$ cat src/rtl/motion_sequencer.sv
`default_nettype none
// ============================================================================
// Module   : motion_sequencer
// Brief    : Queued motion-command sequencer with a 4-deep command FIFO and
//            arbitration of the motor controller register port between CPU
//            pass-through accesses and sequencer writes.
// Options  : MOTION_SEQ_IRQ_EN adds a one-cycle 'irq' pulse on stop->idle.
// Revision : 1.0 - initial release
// ============================================================================
module motion_sequencer #(
    parameter logic [7:0]  SEQ_ADDRESS = 8'h10,
    parameter logic [7:0]  MC_ADDRESS  = 8'h00,
    parameter int unsigned CPU_FREQ    = 16000000,
    parameter int unsigned TICK_HZ     = 10
) (
    input  logic       clk,
    input  logic       rst_n,
    input  logic [7:0] din,
    input  logic [7:0] address,
    input  logic       w_en,
    input  logic       r_en,
    output logic [7:0] dout,
    output logic [7:0] mc_address,
    output logic [7:0] mc_din,
    output logic       mc_w_en,
    output logic       mc_r_en
`ifdef MOTION_SEQ_IRQ_EN
    ,
    output logic       irq
`endif
);

    localparam int unsigned TICK_P     = CPU_FREQ / TICK_HZ;
    localparam logic [31:0] PRESC_LAST = 32'(TICK_P - 1);

    typedef enum logic [2:0] {
        S_IDLE, S_LOAD, S_W_MOTOR, S_W_SPD0, S_W_SPD1, S_W_EN, S_RUN, S_W_STOP
    } state_t;

    state_t      state_q, state_d;

    // Command layout: {motor[25:22], speed0[21:15], speed1[14:8], duration[7:0]}
    logic [3:0]  motor_q;
    logic [6:0]  spd0_q, spd1_q;
    logic [7:0]  dur_q;
    logic [25:0] fifo_q [4];
    logic [1:0]  rd_ptr_q, wr_ptr_q;
    logic [2:0]  count_q;
    logic        ovf_q;
    logic [25:0] act_q;
    logic [7:0]  remain_q;
    logic [31:0] presc_q;
    logic [7:0]  dout_q;

    // Address decode relative to each register window (wraps harmlessly)
    logic [7:0]  seq_off, mc_off;
    logic        seq_hit, cpu_mc;
    logic        push_req, push_ok, push_drop, pop, abort, ovf_clr;
    logic        full, empty, busy;
    logic        seq_req;
    logic [2:0]  seq_reg;
    logic [7:0]  seq_data;
    logic [7:0]  rd_data;

    assign seq_off   = address - SEQ_ADDRESS;
    assign mc_off    = address - MC_ADDRESS;
    assign seq_hit   = (seq_off < 8'd6);
    assign cpu_mc    = (w_en | r_en) & (mc_off < 8'd6);

    assign full      = (count_q == 3'd4);
    assign empty     = (count_q == 3'd0);
    assign busy      = (state_q != S_IDLE);

    // Abort outranks a push in the same cycle; a pop frees a slot for a push
    assign abort     = w_en & seq_hit & (seq_off == 8'd4) & din[0];
    assign ovf_clr   = w_en & seq_hit & (seq_off == 8'd4) & din[7];
    assign push_req  = w_en & seq_hit & (seq_off == 8'd3) & ~abort;
    assign pop       = (state_q == S_LOAD) & ~abort;
    assign push_ok   = push_req & (~full | pop);
    assign push_drop = push_req & full & ~pop;

    // Next-state logic and sequencer write request for the motor port
    always_comb begin
        state_d  = state_q;
        seq_req  = 1'b0;
        seq_reg  = 3'd0;
        seq_data = 8'h00;
        case (state_q)
            S_IDLE:    if (!empty) state_d = S_LOAD;
            S_LOAD:    state_d = S_W_MOTOR;
            S_W_MOTOR: begin
                seq_req  = 1'b1;
                seq_reg  = 3'd0;
                seq_data = {4'h0, act_q[25:22]};
                if (!cpu_mc) state_d = S_W_SPD0;
            end
            S_W_SPD0:  begin
                seq_req  = 1'b1;
                seq_reg  = 3'd2;
                seq_data = {1'b0, act_q[21:15]};
                if (!cpu_mc) state_d = S_W_SPD1;
            end
            S_W_SPD1:  begin
                seq_req  = 1'b1;
                seq_reg  = 3'd3;
                seq_data = {1'b0, act_q[14:8]};
                if (!cpu_mc) state_d = S_W_EN;
            end
            S_W_EN:    begin
                seq_req  = 1'b1;
                seq_reg  = 3'd1;
                seq_data = 8'h01;
                if (!cpu_mc) state_d = S_RUN;
            end
            S_RUN:     if (remain_q == 8'd0) state_d = empty ? S_W_STOP : S_LOAD;
            S_W_STOP:  begin
                seq_req  = 1'b1;
                seq_reg  = 3'd1;
                seq_data = 8'h00;
                if (!cpu_mc) state_d = S_IDLE;
            end
            default:   state_d = S_IDLE;
        endcase
        if (abort) state_d = S_W_STOP;
    end

    // State register
    always_ff @(posedge clk) begin
        if (!rst_n) state_q <= S_IDLE;
        else        state_q <= state_d;
    end

    // Motor port mux: a CPU access to the controller window always wins
    always_comb begin
        mc_address = 8'h00;
        mc_din     = 8'h00;
        mc_w_en    = 1'b0;
        mc_r_en    = 1'b0;
        if (cpu_mc) begin
            mc_address = address;
            mc_din     = din;
            mc_w_en    = w_en;
            mc_r_en    = r_en;
        end else if (seq_req) begin
            mc_address = MC_ADDRESS + {5'd0, seq_reg};
            mc_din     = seq_data;
            mc_w_en    = 1'b1;
        end
    end

    // Register read mux
    always_comb begin
        rd_data = 8'h00;
        if (seq_hit) begin
            case (seq_off[2:0])
                3'd3:    rd_data = dur_q;
                3'd4:    rd_data = {ovf_q, busy, full, empty, 1'b0, count_q};
                3'd5:    rd_data = remain_q;
                default: rd_data = 8'h00;
            endcase
        end
    end

    // Staging registers and registered read data
    always_ff @(posedge clk) begin
        if (!rst_n) begin
            motor_q <= 4'h0;
            spd0_q  <= 7'h00;
            spd1_q  <= 7'h00;
            dur_q   <= 8'h00;
            dout_q  <= 8'h00;
        end else begin
            if (w_en && seq_hit && seq_off == 8'd0) motor_q <= din[3:0];
            if (w_en && seq_hit && seq_off == 8'd1) spd0_q  <= din[6:0];
            if (w_en && seq_hit && seq_off == 8'd2) spd1_q  <= din[6:0];
            if (w_en && seq_hit && seq_off == 8'd3) dur_q   <= din;
            if (r_en) dout_q <= rd_data;
        end
    end

    assign dout = dout_q;

    // FIFO pointers, occupancy and sticky overflow
    always_ff @(posedge clk) begin
        if (!rst_n) begin
            rd_ptr_q <= 2'd0;
            wr_ptr_q <= 2'd0;
            count_q  <= 3'd0;
            ovf_q    <= 1'b0;
        end else begin
            if (abort) begin
                rd_ptr_q <= 2'd0;
                wr_ptr_q <= 2'd0;
                count_q  <= 3'd0;
            end else begin
                if (push_ok) wr_ptr_q <= wr_ptr_q + 2'd1;
                if (pop)     rd_ptr_q <= rd_ptr_q + 2'd1;
                case ({push_ok, pop})
                    2'b10:   count_q <= count_q + 3'd1;
                    2'b01:   count_q <= count_q - 3'd1;
                    default: count_q <= count_q;
                endcase
            end
            if (push_drop)    ovf_q <= 1'b1;
            else if (ovf_clr) ovf_q <= 1'b0;
        end
    end

    // FIFO storage needs no reset; occupancy guards every read
    always_ff @(posedge clk) begin
        if (push_ok) fifo_q[wr_ptr_q] <= {motor_q, spd0_q, spd1_q, din};
    end

    // Active command, remaining ticks and tick prescaler
    always_ff @(posedge clk) begin
        if (!rst_n) begin
            act_q    <= 26'd0;
            remain_q <= 8'd0;
            presc_q  <= 32'd0;
        end else begin
            if (pop) act_q <= fifo_q[rd_ptr_q];
            if (abort) begin
                remain_q <= 8'd0;
                presc_q  <= 32'd0;
            end else if (state_q == S_W_EN && state_d == S_RUN) begin
                remain_q <= act_q[7:0];
                presc_q  <= 32'd0;
            end else if (state_q == S_RUN) begin
                if (presc_q == PRESC_LAST) begin
                    presc_q <= 32'd0;
                    if (remain_q != 8'd0) remain_q <= remain_q - 8'd1;
                end else begin
                    presc_q <= presc_q + 32'd1;
                end
            end
        end
    end

`ifdef MOTION_SEQ_IRQ_EN
    logic irq_q;

    // One-cycle pulse each time the motors have been stopped and we go idle
    always_ff @(posedge clk) begin
        if (!rst_n) irq_q <= 1'b0;
        else        irq_q <= (state_q == S_W_STOP) && (state_d == S_IDLE);
    end

    assign irq = irq_q;
`else
    // No interrupt output in this build
`endif

endmodule
`default_nettype wire
$ cat config.mk
export PLATFORM = asap7
export DESIGN_NAME = motion_sequencer
export DESIGN_NICKNAME = d
export VERILOG_FILES = /design/src/rtl/motion_sequencer.sv
export SDC_FILE = /design/constraint.sdc
export NUM_CORES = 1
export LEC_CHECK = 0
export ABC_CLOCK_PERIOD_IN_PS = 325
export BUFFER_PORTS_ARGS = -buffer_cell BUFx2_ASAP7_75t_R
export CORE_ASPECT_RATIO = 1.25
export CORE_MARGIN = 1
export CORE_UTILIZATION = 40
export CORNER = BC
export DETAILED_ROUTE_END_ITERATION = 8
export PLACE_DENSITY = 0.64
export REMOVE_ABC_BUFFERS = 1
export SETUP_SLACK_MARGIN = 10.0
export SLEW_MARGIN = 20
export SYNTH_ARGS = -nofsm -noshare
export SYNTH_HDL_FRONTEND = slang
export SYNTH_SLANG_ARGS = --single-unit
$ cat constraint.sdc
# times in ps, capacitances in fF
create_clock -name clk -period 325 [get_ports clk]
set_clock_uncertainty 15 [all_clocks]
set_input_delay 48.75 -clock clk [delete_from_list [all_inputs] [get_ports clk]]
set_output_delay 48.75 -clock clk [all_outputs]
set_load 0.5 [all_outputs]
==> out/metrics.yaml, run 1 <==
clockBufferDepth: 3
leakage_uw: 0.114
cts.sinks: 215
drv_cap: 0
htreeDepth: 1
r2r_slack_ps: 42
area_delta_synth_final_pct: 5.11
crit_path_max_fanout: 11
routedWlPerCell_um: 2.42
ir_drop_mv: 4.61
rsz0062_at_grt: "no"
min_period_ps: 307
synth-seq-area-share_pct: 40.6
first_global_vias: 9209
slew_violations: 0
place_worst_setup_slack_ps: 12.8
fill_cells: 1868
fin_crit_sh_pct: 94.4
worst-path-stages: 7
drtPass1Iterations: 4
critPathKind: "reg2out"
synthesis.yosys.warnings: 1
crit_buf_inv: 3
die-area_um2: 469
worstPathArrival_ps: 243
min_path_cells: 2
crit_path_end_kind: "primary output"
finalWorstSetupSlack_ps: 18.0
worstMarginPinSlew_ps: 92.8
yosysTopAreaCellShare_pct: 40.6
pin_count: 46
syn_avg_cell_area_um2: 0.131
cp.required_ps: 261
die_width_um: 19.6
grt_pass1_wl_um: 5010
critPathMaxStageDelay_ps: 43
num-nets-final: 1198
min_path_type: "in2reg"
synth_area_leaders: "DFFHQNx1 41%, AND2x2 7.3%, NAND2x1 7.2%"
place_congestion: 0.573
tritoncts: "built"
finalSetupTns_ps: 0
cts-root-buf: "BUFx8"
io_buffers: 40
status: "completed"
drc: 0
finalHoldViolCount: 0
path_clk_slew_ps: 14
path_cells: "BUFx3, INVx1, NAND2x1, OA21x2, OA211x2, AOI21x1, BUFx2"
cpLargestDelayFamily: "buffers and inverters"
track_usage_pct: 8.24
rows: 81
die_y_um: 24.0
clock.fmax_mhz: 3260
drive_gt1_share_pct: 36.0
num_vias: 10298
antenna_cells: 0
synth_top_area_cell: "DFFHQNx1"
whs_ps: 2.90
cts_made_buffers: 13
start_util_pct: 40.3
crit_slowest_cell: "DFFHQNx1"
grt_overflow: 0
synth-seq-cells: 215
insertion_delay_ps: 61
hpwl_um: 2200
vias_per_cell: 7.66
start_kind: "flop"
syn_inst: 1182
synth_area_um2: 154
setup_viol: 0
drt_iter0_drc: 181
routed_wl_um: 3260
grt_max_degree: 43
reg2regPathDepth: 8
slew-limit-headroom_pct: 71.0
ant_nets: 0
power.density_nw_per_um2: 14200
synth_cell_type_count: 34
design.core.area_um2: 384
[sequential cells by signal, indices dropped and copies added, names as in the netlist]
name      cells
presc_q      32
fifo_q      104
dout          8
dur_q         8
motor_q       4
act_q        26
spd0_q        7
ovf_q         1
rd_ptr_q      2
wr_ptr_q      2
count_q       3
state_q       3
remain_q      8
spd1_q        7
[cells by family (layout without fill, tap and decap cells)]
logic type	Yosys count	after routing	synth area share [%]
and+or+nand+nor	447	447	26.3
AOI/OAI and AO/OA	315	315	23.1
DFF	215	215	40.6
buffers and inverters	181	177	7.63
xor gates and xnor gates	23	23	2.39
other	1	5	0.0283
[cell usage after synthesis (all sizes together)]
library cell	number
DFFHQN	215
AND2	129
NAND2	127
BUF	106
AOI21	76
INV	75
OA21	72
OA211	69
OR3	55
AO21	44
AND3	38
NOR2	25
OR4	25
OAI21	23
XOR2	15
AND4	14
OAI22	14
OR2	13
OR5	11
XNOR2	8
AND5	5
OA22	5
AO211	4
NAND3	4
AO221	3
OA222	3
AO32	2
NOR3	1
TIELO	1
[area by class of cell]
| cell class | instances | area [um2] | area share [%] |
|---|---|---|---|
| sequential | 215 | 62.7 | 38.6 |
| multi-input combinational | 785 | 80.0 | 49.3 |
| clock inverter | 4 | 0.292 | 0.180 |
| inverter | 75 | 3.34 | 2.06 |
| timing repair buffer | 83 | 7.10 | 4.37 |
| tap | 162 | 4.72 | 2.91 |
| clock buffer | 15 | 3.97 | 2.44 |
| tie | 5 | 0.219 | 0.135 |
[through the flow]
| step | utilization [%] | area (um2) | cells | total power [uW] |
|---|---|---|---|---|
| CTS | 42.2 | 162 | 1341 | 2300 |
| global placement | 41.0 | 158 | 1319 | 1630 |
| global route | 42.3 | 162 | 1344 | 2350 |
| finish | 42.3 | 162 | 1344 | 2300 |
| floorplan | - | 146 | 1080 | 1540 |
| detailed placement | 41.0 | 158 | 1319 | 1630 |
[placed cells by master (no fill, tap or decap), drive strengths merged]
cell type / instances
XOR2: 15
AO221: 3
OA211: 69
AND4: 14
OA21: 72
OR3: 55
TIELO: 5
NOR2: 25
AND5: 5
OA22: 5
OAI22: 14
AOI21: 76
OR4: 25
NOR3: 1
AO32: 2
AND3: 38
OA222: 3
AO21: 44
OAI21: 23
AO211: 4
DFFHQN: 215
NAND2: 127
AND2: 129
INV: 79
OR5: 11
OR2: 13
BUF: 98
NAND3: 4
XNOR2: 8
[worst paths after layout]
kind / startpoint / end
worst max register to register: state_q[2] / act_q[22]
worst min register to register: fifo_q[1][0] / fifo_q[1][0]
worst min-delay path: din[5] / fifo_q[0][5]
worst max-delay path: state_q[1] / mc_din[0]
[timing repair]
| item | 4_1_cts | 5_1_grt |
|---|---|---|
| hold buffers | 3 | 0 |
| endpoints found under the hold margin | 12 | 0 |
| gates resized for setup | 3 | 0 |
| setup buffers | 0 | 3 |
| setup endpoints to repair | 7 | 1 |
[worst reg2reg max path, stage delays in order (launching register included)]
cell	delay [ps]
DFFHQNx2	56
BUFx3	21
NAND2x1	18
NOR2x1	17
OAI21x1	17
BUFx3	28
NOR2x1	37
OA211x2	50
OA21x2	17
[layer usage]
| layer | GRT usage (%) | vias to the layer above | wire length (um) |
|---|---|---|---|
| M1 | - | 4003 | - |
| M2 | 20.1 | 5814 | 1320 |
| M3 | 17.3 | 441 | 1640 |
| M4 | 1.38 | 40 | 255 |
| M5 | 1.08 | 0 | 43 |
| M6 | 0 | 0 | 0 |
| M7 | 0 | - | 0 |
[power breakdown]
| part | switching (uW) | internal (uW) |
|---|---|---|
| logic | 218 | 213 |
| clock network | 354 | 344 |
| registers | 59.0 | 1110 |
| total | 631 | 1670 |
No activity file was read; power rests on OpenSTA's default activity.
==> inputs of run 2 (changes only) <==
- ABC_AREA: default -> 1
==> run 2 against run 1 <==
Via count increased by 6.4%. Area after synthesis increased by 7.4%. Count of clock-buffer cells in the layout increased by 4. Critical path depth unchanged. Clock power increased by 15%. Synthesized cell count increased by 17%.
==> out/metrics.yaml, run 2 <==
grt_max_degree: 45
slew-limit-headroom_pct: 62.1
synth_cell_type_count: 37
cts.sinks: 215
htreeDepth: 1
first_global_vias: 10064
ir_drop_mv: 4.11
min_path_type: "in2reg"
placed_area_um2: 169
layout_commonest_cell: "NOR2x1"
die_y_um: 24.8
synth-async-reset-ratio_pct: 0
yosysTopAreaCellShare_pct: 37.8
synth-seq-area-share_pct: 37.8
io_buffers: 40
final_util_pct: 42.6
num-nets-final: 1415
design.core.area_um2: 412
stdcell_area_um2: 175
cts_setup_buffers: 0
fin_crit_sh_pct: 93.8
cts-root-buf: "BUFx8"
drt_iter0_drc: 188
synthesis.yosys.warnings: 1
cp.required_ps: 261
drtPass1Iterations: 4
power.density_nw_per_um2: 12300
ant_nets: 0
wl_m4_um: 218
critical_path.most_common_cell: "AO21x1"
largest_reg_flops: 104
clock.fmax_mhz: 3280
rows: 84
syn_avg_cell_area_um2: 0.120
top_register: "fifo_q"
place_worst_setup_slack_ps: 25.8
power_uw: 2160
instances_no_fill: 1569
crit_slowest_cell: "DFFHQNx2"
routedWlPerCell_um: 2.21
leakage_uw: 0.116
highest_layer: "M5"
die_width_um: 20.2
cts_made_buffers: 13
status: "completed"
synth_area_um2: 166
setup_viol: 0
synth_area_leaders: "DFFHQNx1 38%, NOR2x1 12%, AO21x1 7.2%"
layout.cells.most_common_list: "228 x NOR2x1, 219 x INVx1, 213 x DFFHQNx1, 137 x AO21x1, 88 x NAND2x1"
track_usage_pct: 8.33
finalHoldViolCount: 0
worstMarginPinSlew_ps: 121
insertion_delay_ps: 61
min_period_ps: 305
pin_count: 46
area_delta_synth_final_pct: 5.62
start_util_pct: 40.3
num_vias: 10956
syn_inst: 1387
place_congestion: 0.568
synth-seq-cells: 215
critPathMaxStageDelay_ps: 57
worstPathArrival_ps: 241
path_cells: "INVx2, AND3x1, INVx1, NOR2x1, AO21x1, AO21x1, BUFx2"
hpwl_um: 2520
critPathKind: "reg2out"
synthFlopType: "DFFHQNx1"
routed-wl-m3_um: 1780
path_clk_slew_ps: 14
synth.most_common_cell: "NOR2x1"
grt_overflow: 0
grt_pass1_wl_um: 5350
drc: 0
routed_wl_um: 3460
synth_top_area_cell: "DFFHQNx1"
crit_path_end_kind: "primary output"
drive_gt1_share_pct: 22.8
die-area_um2: 501
dp.cells: 1541
vias_per_cell: 6.98
start_kind: "flop"
finalWorstSetupSlack_ps: 20.3
rsz0062_at_grt: "no"
drt-m2-wl_um: 1380
drv_cap: 0
synth_commonest_cells: "228 x NOR2x1, 220 x INVx1, 215 x DFFHQNx1"
antenna_cells: 0
tritoncts: "built"
reg_top3: "fifo_q x104, presc_q x32, act_q x26"
clockBufferDepth: 3
crit_path_max_fanout: 8
slew_violations: 0
run 2: timing repair:
item,4_1_cts,5_1_grt
endpoints found under the hold margin,12,1
gates resized for setup,1,1
endpoints found under the setup margin,2,5
pin swaps,0,0
hold buffers,6,1
run 2: cells by family after synthesis:
group,share of synthesized area (%)
other cells,0.0264
flops,37.8
xor+xnor,2.51
compound gates,21.5
buf+inv,10.5
simple gates,27.6
run 2: layer usage:
layer  up-vias  GRT usage [%]
M6           0              0
M2        6088           19.3
M3         392           18.1
M1        4434              -
M7           -              0
M4          42           1.04
M5           0           1.64
run 2: report_power, final:
| group | total, uW | leakage, uW | internal (uW) | switching, uW |
|---|---|---|---|---|
| clock | 803 | 0.00517 | 442 | 361 |
| sequential | 1050 | 0.0354 | 1030 | 23.1 |
| combinational | 309 | 0.0755 | 101 | 207 |
run 2: final timing paths:
kind	start	depth (start not counted)	to	slack, ps
worst max-delay path	state_q[1]	7	mc_address[1]	20
worst min-delay path	din[0]	2	dur_q[0]	5
worst max register to register	state_q[2]	9	remain_q[5]	34
worst min register to register	fifo_q[1][25]	2	fifo_q[1][25]	29
run 2: metrics by stage:
| stage | hold slack (ps) | setup TNS [ps] |
|---|---|---|
| global placement | 27.9 | 0 |
| floorplan | 26.3 | -3215 |
| detailed placement | 28.4 | 0 |
| global route | 2.22 | 0 |
| finish | 5.49 | 0 |
| CTS | 0.0220 | 0 |
run 2: area by class of cell:
cell class | instances | area [um2]
Clock inverter | 2 | 0.219
Tie cell | 5 | 0.219
Sequential cell | 215 | 62.7
Multi-Input combinational cell | 859 | 85.7
Inverter | 223 | 9.83
Timing Repair Buffer | 78 | 6.55
Tap cell | 168 | 4.90
Clock buffer | 19 | 5.06
Fill cell | 2092 | 236
run 2: critical path: cells and delay by family, from the launching register on:
family,cells,cell delay [ps]
AOI/OAI and AO/OA,2,30
buffers and inverters,3,45
DFF,1,57
and+or+nand+nor,2,48
